## config.mk

```make
export PLATFORM = ihp-sg13g2
export DESIGN_NAME = reg_writeback_queue_flat
export DESIGN_NICKNAME = d
export VERILOG_FILES = /design/src/rtl/reg_writeback_queue_pkg.sv /design/src/rtl/reg_writeback_queue_if.sv /design/src/rtl/reg_writeback_queue_wb_fifo.sv /design/src/rtl/reg_writeback_queue.sv /design/src/flat_wrapper.sv
export SDC_FILE = /design/constraint.sdc
export NUM_CORES = 1
export LEC_CHECK = 0
export BUFFER_PORTS_ARGS = -buffer_cell sg13g2_buf_2
export CAP_MARGIN = 10
export CORE_AREA = 25 25 185 188
export DETAILED_ROUTE_END_ITERATION = 10
export DIE_AREA = 0 0 210 213
export GPL_ROUTABILITY_DRIVEN = 0
export PLACE_DENSITY = 0.78
export SYNTH_ARGS = -nofsm -noshare
export SYNTH_HDL_FRONTEND = slang
export SYNTH_HIERARCHICAL = 1
export SYNTH_SLANG_ARGS = --single-unit
```

## constraint.sdc

```tcl
create_clock -name CLK -period 2.6 [get_ports CLK]
set_clock_uncertainty 0.1 [all_clocks]
set_input_delay 0.13 -clock CLK [delete_from_list [all_inputs] [get_ports CLK]]
set_output_delay 0.13 -clock CLK [all_outputs]
set_load 0.01 [all_outputs]
```

## src/rtl/reg_writeback_queue_pkg.sv

```systemverilog
// Shared widths and entry type for the register-file writeback queue.
// DATA_W/ADDR_W/NUM_REGS must match the register file they feed.
package reg_writeback_queue_pkg;

  localparam int unsigned DATA_W   = 16;
  localparam int unsigned ADDR_W   = 3;
  localparam int unsigned NUM_REGS = 2 ** ADDR_W;
  localparam int unsigned CNT_W    = ADDR_W + 1;
  localparam int unsigned DEPTH    = 4;

  typedef struct packed {
    logic [ADDR_W-1:0] addr;
    logic [DATA_W-1:0] data;
  } wb_entry_t;

endpackage

```

## src/rtl/reg_writeback_queue_if.sv

```systemverilog
// Writeback request ports, register-file write port and hazard/forwarding taps.
// slave = the queue itself, master = the producers/consumers around it.
interface reg_writeback_queue_if;
  import reg_writeback_queue_pkg::*;

  logic              mem_valid;
  logic              mem_ready;
  logic [ADDR_W-1:0] mem_addr;
  logic [DATA_W-1:0] mem_data;
  logic              alu_valid;
  logic              alu_ready;
  logic [ADDR_W-1:0] alu_addr;
  logic [DATA_W-1:0] alu_data;

  logic              Reg_Write;
  logic [ADDR_W-1:0] Reg_input_address;
  logic [DATA_W-1:0] Reg_input_data;

  logic [NUM_REGS-1:0] busy_mask;
  logic [ADDR_W-1:0]   fwd_addr;
  logic                fwd_hit;
  logic [DATA_W-1:0]   fwd_data;
  logic [CNT_W-1:0]    pending_count;

  modport slave (
    input  mem_valid, mem_addr, mem_data, alu_valid, alu_addr, alu_data, fwd_addr,
    output mem_ready, alu_ready, Reg_Write, Reg_input_address, Reg_input_data,
           busy_mask, fwd_hit, fwd_data, pending_count
  );

  modport master (
    output mem_valid, mem_addr, mem_data, alu_valid, alu_addr, alu_data, fwd_addr,
    input  mem_ready, alu_ready, Reg_Write, Reg_input_address, Reg_input_data,
           busy_mask, fwd_hit, fwd_data, pending_count
  );

endinterface

```

## src/rtl/reg_writeback_queue_wb_fifo.sv

```systemverilog
// Circular writeback buffer with a 0/1/2-entry push and 1-entry pop per cycle.
// Entries are presented oldest-first (index 0 = head) so callers can scan by age.
module reg_writeback_queue_wb_fifo
  import reg_writeback_queue_pkg::*;
#(
  parameter int unsigned Depth = DEPTH,
  localparam int unsigned PtrW = $clog2(Depth),
  localparam int unsigned CntW = PtrW + 1
) (
  input  logic            CLK,
  input  logic            Reset,
  input  logic [1:0]      push_cnt,
  input  wb_entry_t       wr_a,
  input  wb_entry_t       wr_b,
  input  logic            pop,
  output wb_entry_t       ord_entry [Depth],
  output logic [Depth-1:0] ord_valid,
  output logic [CntW-1:0] count
);

  wb_entry_t       mem_q [Depth];
  logic [PtrW-1:0] wr_ptr_q, rd_ptr_q;
  logic [CntW-1:0] count_q;

  // wr_a always lands first; wr_b only when two entries arrive together.
  always_ff @(posedge CLK) begin
    if (push_cnt != 2'd0) mem_q[wr_ptr_q] <= wr_a;
    if (push_cnt == 2'd2) mem_q[wr_ptr_q + PtrW'(1)] <= wr_b;
  end

  // Pointer arithmetic wraps naturally because Depth is a power of two.
  always_ff @(posedge CLK or posedge Reset) begin
    if (Reset) begin
      wr_ptr_q <= '0;
      rd_ptr_q <= '0;
      count_q  <= '0;
    end else begin
      wr_ptr_q <= wr_ptr_q + PtrW'(push_cnt);
      rd_ptr_q <= rd_ptr_q + PtrW'(pop);
      count_q  <= count_q + CntW'(push_cnt) - CntW'(pop);
    end
  end

  always_comb begin
    for (int unsigned k = 0; k < Depth; k++) begin
      ord_entry[k] = mem_q[rd_ptr_q + PtrW'(k)];
      ord_valid[k] = (CntW'(k) < count_q);
    end
  end

  assign count = count_q;

endmodule

```

## src/rtl/reg_writeback_queue.sv

```systemverilog
// Merges ALU and load-unit writebacks into one in-order register-file write stream,
// and exposes pending-write hazard mask and youngest-value forwarding.
module reg_writeback_queue
  import reg_writeback_queue_pkg::*;
#(
  parameter int unsigned Depth = DEPTH
) (
  input logic                  CLK,
  input logic                  Reset,
  reg_writeback_queue_if.slave bus
);

  localparam int unsigned CntW = $clog2(Depth) + 1;

  logic [CntW-1:0]  count, free;
  wb_entry_t        ord_entry [Depth];
  logic [Depth-1:0] ord_valid;
  logic             mem_take, alu_take, pop;
  logic [1:0]       push_cnt;
  wb_entry_t        mem_ent, alu_ent, wr_a;

  logic              wr_q;
  logic [ADDR_W-1:0] addr_q;
  logic [DATA_W-1:0] data_q;

  // Readiness looks only at the registered count; a same-edge pop is not credited.
  assign free          = CntW'(Depth) - count;
  assign bus.mem_ready = (free >= CntW'(1));
  assign bus.alu_ready = bus.mem_valid ? (free >= CntW'(2)) : (free >= CntW'(1));

  assign mem_take = bus.mem_valid & bus.mem_ready;
  assign alu_take = bus.alu_valid & bus.alu_ready;
  assign push_cnt = {1'b0, mem_take} + {1'b0, alu_take};
  assign mem_ent  = '{addr: bus.mem_addr, data: bus.mem_data};
  assign alu_ent  = '{addr: bus.alu_addr, data: bus.alu_data};
  assign wr_a     = mem_take ? mem_ent : alu_ent;
  assign pop      = (count != '0);

  reg_writeback_queue_wb_fifo #(
    .Depth(Depth)
  ) u_fifo (
    .CLK      (CLK),
    .Reset    (Reset),
    .push_cnt (push_cnt),
    .wr_a     (wr_a),
    .wr_b     (alu_ent),
    .pop      (pop),
    .ord_entry(ord_entry),
    .ord_valid(ord_valid),
    .count    (count)
  );

  always_ff @(posedge CLK or posedge Reset) begin
    if (Reset) begin
      wr_q   <= 1'b0;
      addr_q <= '0;
      data_q <= '0;
    end else begin
      wr_q <= pop;
      if (pop) begin
        addr_q <= ord_entry[0].addr;
        data_q <= ord_entry[0].data;
      end
    end
  end

  // Output stage is oldest; later matches in the age-ordered scan override it.
  always_comb begin
    bus.busy_mask = '0;
    bus.fwd_hit   = 1'b0;
    bus.fwd_data  = '0;
    if (wr_q) begin
      bus.busy_mask[addr_q] = 1'b1;
      if (addr_q == bus.fwd_addr) begin
        bus.fwd_hit  = 1'b1;
        bus.fwd_data = data_q;
      end
    end
    for (int unsigned k = 0; k < Depth; k++) begin
      if (ord_valid[k]) begin
        bus.busy_mask[ord_entry[k].addr] = 1'b1;
        if (ord_entry[k].addr == bus.fwd_addr) begin
          bus.fwd_hit  = 1'b1;
          bus.fwd_data = ord_entry[k].data;
        end
      end
    end
  end

  assign bus.Reg_Write         = wr_q;
  assign bus.Reg_input_address = addr_q;
  assign bus.Reg_input_data    = data_q;
  assign bus.pending_count     = CNT_W'(count);

endmodule

```

## src/flat_wrapper.sv

```systemverilog
// flat-port wrapper written by rule: the top's interface ports become plain ports
module reg_writeback_queue_flat import reg_writeback_queue_pkg::*;
#(
  parameter int unsigned Depth = DEPTH
)
  (CLK, Reset, bus_mem_valid, bus_mem_addr, bus_mem_data, bus_alu_valid, bus_alu_addr, bus_alu_data, bus_fwd_addr, bus_mem_ready, bus_alu_ready, bus_Reg_Write, bus_Reg_input_address, bus_Reg_input_data, bus_busy_mask, bus_fwd_hit, bus_fwd_data, bus_pending_count);
  reg_writeback_queue_if bus_i ();
  input logic CLK;
  input logic Reset;
  input wire logic [$bits(bus_i.mem_valid)-1:0] bus_mem_valid;
  input wire logic [$bits(bus_i.mem_addr)-1:0] bus_mem_addr;
  input wire logic [$bits(bus_i.mem_data)-1:0] bus_mem_data;
  input wire logic [$bits(bus_i.alu_valid)-1:0] bus_alu_valid;
  input wire logic [$bits(bus_i.alu_addr)-1:0] bus_alu_addr;
  input wire logic [$bits(bus_i.alu_data)-1:0] bus_alu_data;
  input wire logic [$bits(bus_i.fwd_addr)-1:0] bus_fwd_addr;
  output wire logic [$bits(bus_i.mem_ready)-1:0] bus_mem_ready;
  output wire logic [$bits(bus_i.alu_ready)-1:0] bus_alu_ready;
  output wire logic [$bits(bus_i.Reg_Write)-1:0] bus_Reg_Write;
  output wire logic [$bits(bus_i.Reg_input_address)-1:0] bus_Reg_input_address;
  output wire logic [$bits(bus_i.Reg_input_data)-1:0] bus_Reg_input_data;
  output wire logic [$bits(bus_i.busy_mask)-1:0] bus_busy_mask;
  output wire logic [$bits(bus_i.fwd_hit)-1:0] bus_fwd_hit;
  output wire logic [$bits(bus_i.fwd_data)-1:0] bus_fwd_data;
  output wire logic [$bits(bus_i.pending_count)-1:0] bus_pending_count;
  assign bus_i.mem_valid = bus_mem_valid;
  assign bus_i.mem_addr = bus_mem_addr;
  assign bus_i.mem_data = bus_mem_data;
  assign bus_i.alu_valid = bus_alu_valid;
  assign bus_i.alu_addr = bus_alu_addr;
  assign bus_i.alu_data = bus_alu_data;
  assign bus_i.fwd_addr = bus_fwd_addr;
  assign bus_mem_ready = bus_i.mem_ready;
  assign bus_alu_ready = bus_i.alu_ready;
  assign bus_Reg_Write = bus_i.Reg_Write;
  assign bus_Reg_input_address = bus_i.Reg_input_address;
  assign bus_Reg_input_data = bus_i.Reg_input_data;
  assign bus_busy_mask = bus_i.busy_mask;
  assign bus_fwd_hit = bus_i.fwd_hit;
  assign bus_fwd_data = bus_i.fwd_data;
  assign bus_pending_count = bus_i.pending_count;
  reg_writeback_queue #(.Depth(Depth)) u_core (.CLK(CLK), .Reset(Reset), .bus(bus_i));
endmodule
```

==> results by group, run 1 <==
Route
  • Vias per Instance: 6.76
  • Initial DRC Count: 283
  • Drt first pass iters: 5
  • Post-route ant nets: 0
  • Wirelength per Cell: 33.3 um
  • WL final: 30.7 mm
  • # DRC: 0
  • Vias: 6220

Timing
  • Setup-failing EPs final: 0
  • Min Clock Period, post-route: 2.43 ns
  • Slew Viols, Final: 0
  • Maximum clock frequency: 0.412 GHz
  • Unrepaired setup endpoints after global routing: false
  • Worst rel slew slack: 0.831
  • Fin crit share: 0.935
  • Slew @ Worst Pin: 0.424 ns
  • Max-fanout violation count: 1
  • Setup_tns: 0 ns
  • Final Hold Viols: 0

Clocking
  • # Post-CTS Setup Buffers: 0
  • TritonCTS clock tree: done
  • Hold-fix buffers, CTS: 0
  • Num CTS Buffers: 17
  • CTS sink cnt: 103
  • Clock Latency Late Sink: 0.30 ns
  • Root Driver: buf_8
  • Post_cts resized: 0
  • Maximum root-to-sink buffer count: 2
  • Clk slew on worst S/H paths: 0.03 ns
  • Number of H-tree levels: 4

Global routing
  • Global Route Usage Sum: 0.0902
  • GRT busiest layer: Metal2
  • Grt Metal3 use: 0.139
  • Initial antenna violation count: 0
  • Global-route track usage on Metal2: 0.226
  • Total grt overflow: 0
  • Largest net degree at the start of global routing: 17
  • Metal4 usage in global routing: 0.00559
  • Number of global-route vias before repair: 6375
  • First-pass GRT wire length: 46.2 mm

Die
  • Die width: 210 um
  • Die Y: 213 um
  • Num ports: 96
  • Num tapcells: 0
  • Area of the die: 44700 sq um
  • Core area: 25300 sq um
  • Starting Density: 0.569
  • Rows: 42

Min path
  • Worst hold path type: in2reg
  • Min-Delay Startpoint: bus_alu_data[6]
  • Hold Crit Depth: 3
  • Worst Hold Path EP: u_core/u_fifo/mem_q[3][6]

Synth
  • Synth area leader: mux2_1
  • Syn Area/Cell: 20.1 sq um
  • Syn Inst Count: 715
  • Ys flop type: dfrbpq_1
  • YS warnings: 5
  • Sequential area share after synthesis: 0.350
  • Distinct cells, synth: 35
  • Synth top area share: 0.407
  • Post-Synthesis Cell Area: 14400 sq um
  • Ranking of synthesized cells by area: mux2_1, dfrbpq_1, buf_8
  • Yosys reg bits: 103

Worst setup path
  • Worst R2R Path Depth: 10
  • Startpoint types: register
  • Crit end category: primary output
  • Crit path kind: reg2out
  • Arrival time worst endpoint: 2.20 ns
  • RR Startpoint: u_core/u_fifo/count[0]
  • Critical Path RT: 2.37 ns
  • R2r endpoint: u_core/u_fifo/mem_q[0][11]
  • Maximum fanout along the worst path: 8
  • R2r setup slk: 0.36 ns
  • Critical Path Source: u_core/u_fifo/rd_ptr_q[0]

Finish
  • Final nets: 958
  • Fillcell total: 1202
  • Area growth, synth to finish: 12.6%
  • # diodes: 0
  • Share of cells above drive strength 1: 0.166

Status
  • Outcome: finished, violations left
  • Failing checks: fanout limit

Place
  • Port bufs: 94
  • Detailed placer's ending HPWL: 24.5 mm

Run
  • Max Cap Violations: 0
==> layout by cell type (no fill, tap or decap), types with 2 or more instances in the layout <==
cell type    n
nand2_1      8
inv_1       17
and4_1       4
tiehi       76
dfrbpq_1   102
a21oi_1      2
a21oi_2      2
buf_8        2
o21ai_1     36
xnor2_1     21
buf_16      16
nand3_1     20
a22oi_1     27
buf_2      103
nor2b_1     15
mux2_2      20
and2_1      10
xor2_1       4
buf_1       57
nor2b_2      2
nor2_2       4
nand4_1     10
or2_1        2
mux2_1     322
a221oi_1    16
nor2_1      12
==> area by class of cell <==
class	instances	area, sq um	share of cell area
Clock buffer	17	749	0.0462
Timing Repair Buffer	162	1390	0.0854
Multi-Input combinational cell	544	8390	0.517
Sequential cell	103	5050	0.311
Tie cell	77	559	0.0344
Inverter	8	43.5	0.00268
Clock inverter	9	49.0	0.00302
==> cell families after synthesis <==
group	count (synthesis)	synth area share
muxes	342	0.433
DFF	103	0.350
and+or+nand+nor	93	0.0606
AOI/OAI and AO/OA	84	0.0633
buffers and inverters	66	0.0664
xor gates and xnor gates	25	0.0252
other	2	0.00101
==> layer usage <==
| metal | vias up | wire (um) |
|---|---|---|
| Metal5 | - | 4 |
| Metal4 | 4 | 1720 |
| Metal3 | 259 | 13300 |
| Metal2 | 2894 | 15600 |
| Metal1 | 3063 | - |
==> sequential cells by signal, indices dropped and copies added, names as in the netlist <==
name                          count
u_core/bus.Reg_Write              1
u_core/u_fifo/rd_ptr_q            2
u_core/bus.Reg_input_address      3
u_core/u_fifo/wr_ptr_q            2
u_core/bus.Reg_input_data        16
u_core/u_fifo/count               3
u_core/u_fifo/mem_q              76
==> per-stage QoR <==
stage / hold slack, ns / utilization / cells / area (sq um) / setup slack, ns
2_1_floorplan: 0.178 / - / 790 / 14900 / 0.704
5_1_grt: 0.0210 / 0.641 / 920 / 16200 / 0.0180
4_1_cts: 0.0210 / 0.641 / 920 / 16200 / 0.0474
3_3_place_gp: 0.200 / 0.609 / 894 / 15400 / 0.453
6_report: 0.0474 / 0.641 / 920 / 16200 / 0.170
3_5_place_dp: 0.214 / 0.609 / 894 / 15400 / 0.387
==> worst max-delay path, stage by stage (launching register included) <==
cell,delay (ns)
dfrbpq_1,0.26
buf_1,0.21
buf_1,0.20
mux2_1,0.24
xnor2_1,0.13
nand4_1,0.24
buf_1,0.24
o21ai_1,0.15
o21ai_1,0.12
buf_2,0.12
==> worst max-delay path by stage <==
stage,endpoint,slack [ns],cells past startpoint
after detailed placement,u_core/u_fifo/mem_q[3][9],0.39,10
after floorplan,bus_fwd_data[10],0.70,13
final,bus_fwd_data[5],0.17,9
after CTS,bus_fwd_data[9],0.05,9
after global routing,bus_fwd_data[2],0.02,9
after global placement,bus_fwd_data[2],0.45,10
==> synthesized netlist by cell type, types with 2 or more instances <==
master and n:
dfrbpq_1 103, nor2_2 4, nand2_1 8, a221oi_1 16
buf_8 19, xnor2_1 21, and2_1 10, nor2b_2 2
inv_1 8, or2_1 2, and4_1 4, nand4_1 10
nand3_1 20, buf_4 7, a21oi_1 2, a22oi_1 27
buf_2 9, buf_1 20, xor2_1 4, buf_16 3
a21oi_2 2, nor2_1 12, nor2b_1 15, mux2_1 323
mux2_2 19, o21ai_1 36
Power of run 1 is not shown: default switching activity piles up to over one toggle a cycle in this logic, so the estimate is an artifact.
==> run 2, diff against run 1 <==
--- a/config.mk
+++ b/config.mk
@@ -12,6 +12,7 @@
 export DIE_AREA = 0 0 210 213
 export GPL_ROUTABILITY_DRIVEN = 0
 export PLACE_DENSITY = 0.78
+export SETUP_SLACK_MARGIN = 0.3
 export SYNTH_ARGS = -nofsm -noshare
 export SYNTH_HDL_FRONTEND = slang
 export SYNTH_HIERARCHICAL = 1
==> run 2 against run 1 <==
  * The run still ends with fanout limit unresolved
  * Worst setup slack better by 0.23 ns
  * Cell area grew 1.6%
  * Sequential share of layout area is 0.48 points lower
  * Maximum frequency is 11% higher
  * Core utilization up 1.0 points
  * Final cell count up 2.0%
  * Critical path depth is 2 higher
  * Critical path type unchanged
==> results by group, run 2 (synthesis results as in run 1) <==
Clocking
  • Maximum root-to-sink buffer count: 2
  • Number of H-tree levels: 4
  • Root Driver: buf_8
  • Hold-fix buffers, CTS: 0
  • Clock Latency Late Sink: 0.30 ns
  • TritonCTS clock tree: done
  • CTS sink cnt: 103
  • Num CTS Buffers: 17
  • Clk slew on worst S/H paths: 0.03 ns

Die
  • Starting Density: 0.569
  • Die width: 210 um
  • Num ports: 96
  • Rows: 42
  • Core area: 25300 sq um
  • Area of the die: 44700 sq um
  • Num tapcells: 0
  • Die Y: 213 um

Timing
  • Fin crit share: 0.845
  • Min Clock Period, post-route: 2.20 ns
  • Unrepaired setup endpoints after global routing: true
  • Slew @ Worst Pin: 0.439 ns
  • Final Hold Viols: 0
  • Maximum clock frequency: 0.455 GHz
  • Slew Viols, Final: 0
  • Max-fanout violation count: 1
  • Setup-failing EPs final: 0
  • Setup_tns: 0 ns
  • Worst rel slew slack: 0.825

Min path
  • Hold Crit Depth: 3
  • Worst Hold Path EP: u_core/u_fifo/mem_q[3][6]
  • Worst hold path type: in2reg
  • Min-Delay Startpoint: bus_alu_data[6]

Worst setup path
  • R2r setup slk: 0.47 ns
  • RR Startpoint: u_core/u_fifo/count[0]
  • Worst R2R Path Depth: 10
  • R2r endpoint: u_core/u_fifo/mem_q[2][3]
  • Maximum fanout along the worst path: 8
  • Crit end category: primary output
  • Crit path kind: reg2out
  • Arrival time worst endpoint: 1.97 ns
  • Startpoint types: register
  • Critical Path RT: 2.37 ns

Finish
  • Most common cell after layout, fill and taps aside: mux2_1
  • Multi-input logic area: 8400 sq um
  • Share of cells above drive strength 1: 0.190
  • Area growth, synth to finish: 14.4%
  • Largest register FFs: 76
  • Storage element area: 5050 sq um
  • Fillcell total: 1195
  • Commonest non-fill, non-tap cells in the layout: mux2_1, buf_2, dfrbpq_1
  • Final nets: 976
  • # diodes: 0
  • Largest Register: u_core/u_fifo/mem_q

Global routing
  • Number of global-route vias before repair: 6402
  • Initial antenna violation count: 0
  • Largest net degree at the start of global routing: 17
  • First-pass GRT wire length: 46.5 mm
  • Total grt overflow: 0
  • Global Route Usage Sum: 0.0907

Route
  • # DRC: 0
  • Initial DRC Count: 331
  • Drt first pass iters: 4
  • Metal4 WL post-DR: 1.66 mm
  • WL final: 31.0 mm
  • Vias per Instance: 6.71
  • Metal3 routed WL: 13.3 mm
  • Vias: 6298
  • Post-route ant nets: 0
  • Wirelength per Cell: 33.1 um
  • Wl on Metal2: 16.0 mm

Status
  • Outcome: finished, violations left
  • Failing checks: fanout limit

Place
  • Detailed placer's ending HPWL: 24.5 mm
  • Port bufs: 94

Run
  • Max Cap Violations: 0
==> run 2: cell count changes in the layout (fill, tap and decap cells not counted), sizes merged <==
cell,delta
buf,+18
==> run 2: repair_timing <==
| action | 4_1_cts | 5_1_grt |
|---|---|---|
| gates resized for setup | 17 | 14 |
| gates cloned | 0 | 0 |
| pin swaps | 6 | 6 |
| setup buffers | 5 | 13 |
| endpoints found under the setup margin | 17 | 55 |
==> run 2: worst max-delay path by stage <==
| stage | from | to | slack, ns |
|---|---|---|---|
| 5_1_grt | u_core/u_fifo/rd_ptr_q[1] | bus_fwd_data[2] | 0.27 |
| 4_1_cts | u_core/u_fifo/rd_ptr_q[1] | bus_fwd_data[10] | 0.30 |
| 3_3_place_gp | u_core/u_fifo/rd_ptr_q[1] | bus_fwd_data[2] | 0.45 |
| 6_report | u_core/u_fifo/rd_ptr_q[1] | bus_fwd_data[10] | 0.40 |
| 2_1_floorplan | u_core/u_fifo/rd_ptr_q[1] | bus_fwd_data[10] | 0.70 |
| 3_5_place_dp | u_core/u_fifo/count[0] | u_core/u_fifo/mem_q[3][9] | 0.39 |
==> run 2: metrics by stage <==
step | instance area [sq um] | std cells | utilization | hold slack [ns] | worst slack, ns
6_report | 16500 | 938 | 0.651 | 0.0463 | 0.403
5_1_grt | 16500 | 938 | 0.651 | 0.0210 | 0.265
4_1_cts | 16300 | 925 | 0.645 | 0.0210 | 0.305
3_5_place_dp | 15400 | 894 | 0.609 | 0.214 | 0.387
3_3_place_gp | 15400 | 894 | 0.609 | 0.200 | 0.453
2_1_floorplan | 14900 | 790 | - | 0.178 | 0.704
==> run 2: layout make-up <==
class / count / area share
Timing Repair Buffer: 180 / 0.0990
Clock inverter: 9 / 0.00297
Inverter: 8 / 0.00264
Sequential cell: 103 / 0.306
Multi-Input combinational cell: 544 / 0.510
Tie cell: 77 / 0.0339
Clock buffer: 17 / 0.0455
==> run 2: critical path, cell delays in order (launching register included) <==
cell	delay [ns]
dfrbpq_2	0.21
buf_8	0.10
buf_2	0.12
mux2_1	0.19
mux2_2	0.17
xnor2_1	0.13
nand4_1	0.12
buf_2	0.12
buf_1	0.17
o21ai_1	0.13
o21ai_1	0.10
buf_2	0.11
==> run 2: routing by layer <==
layer	part of all wire	vias up	track usage
Metal3	0.43	265	0.139
Metal2	0.52	2928	0.228
Metal1	-	3098	-
Metal5	0.0018	-	0
Metal4	0.054	7	0.00618
Power of run 2 is left out for the same reason.
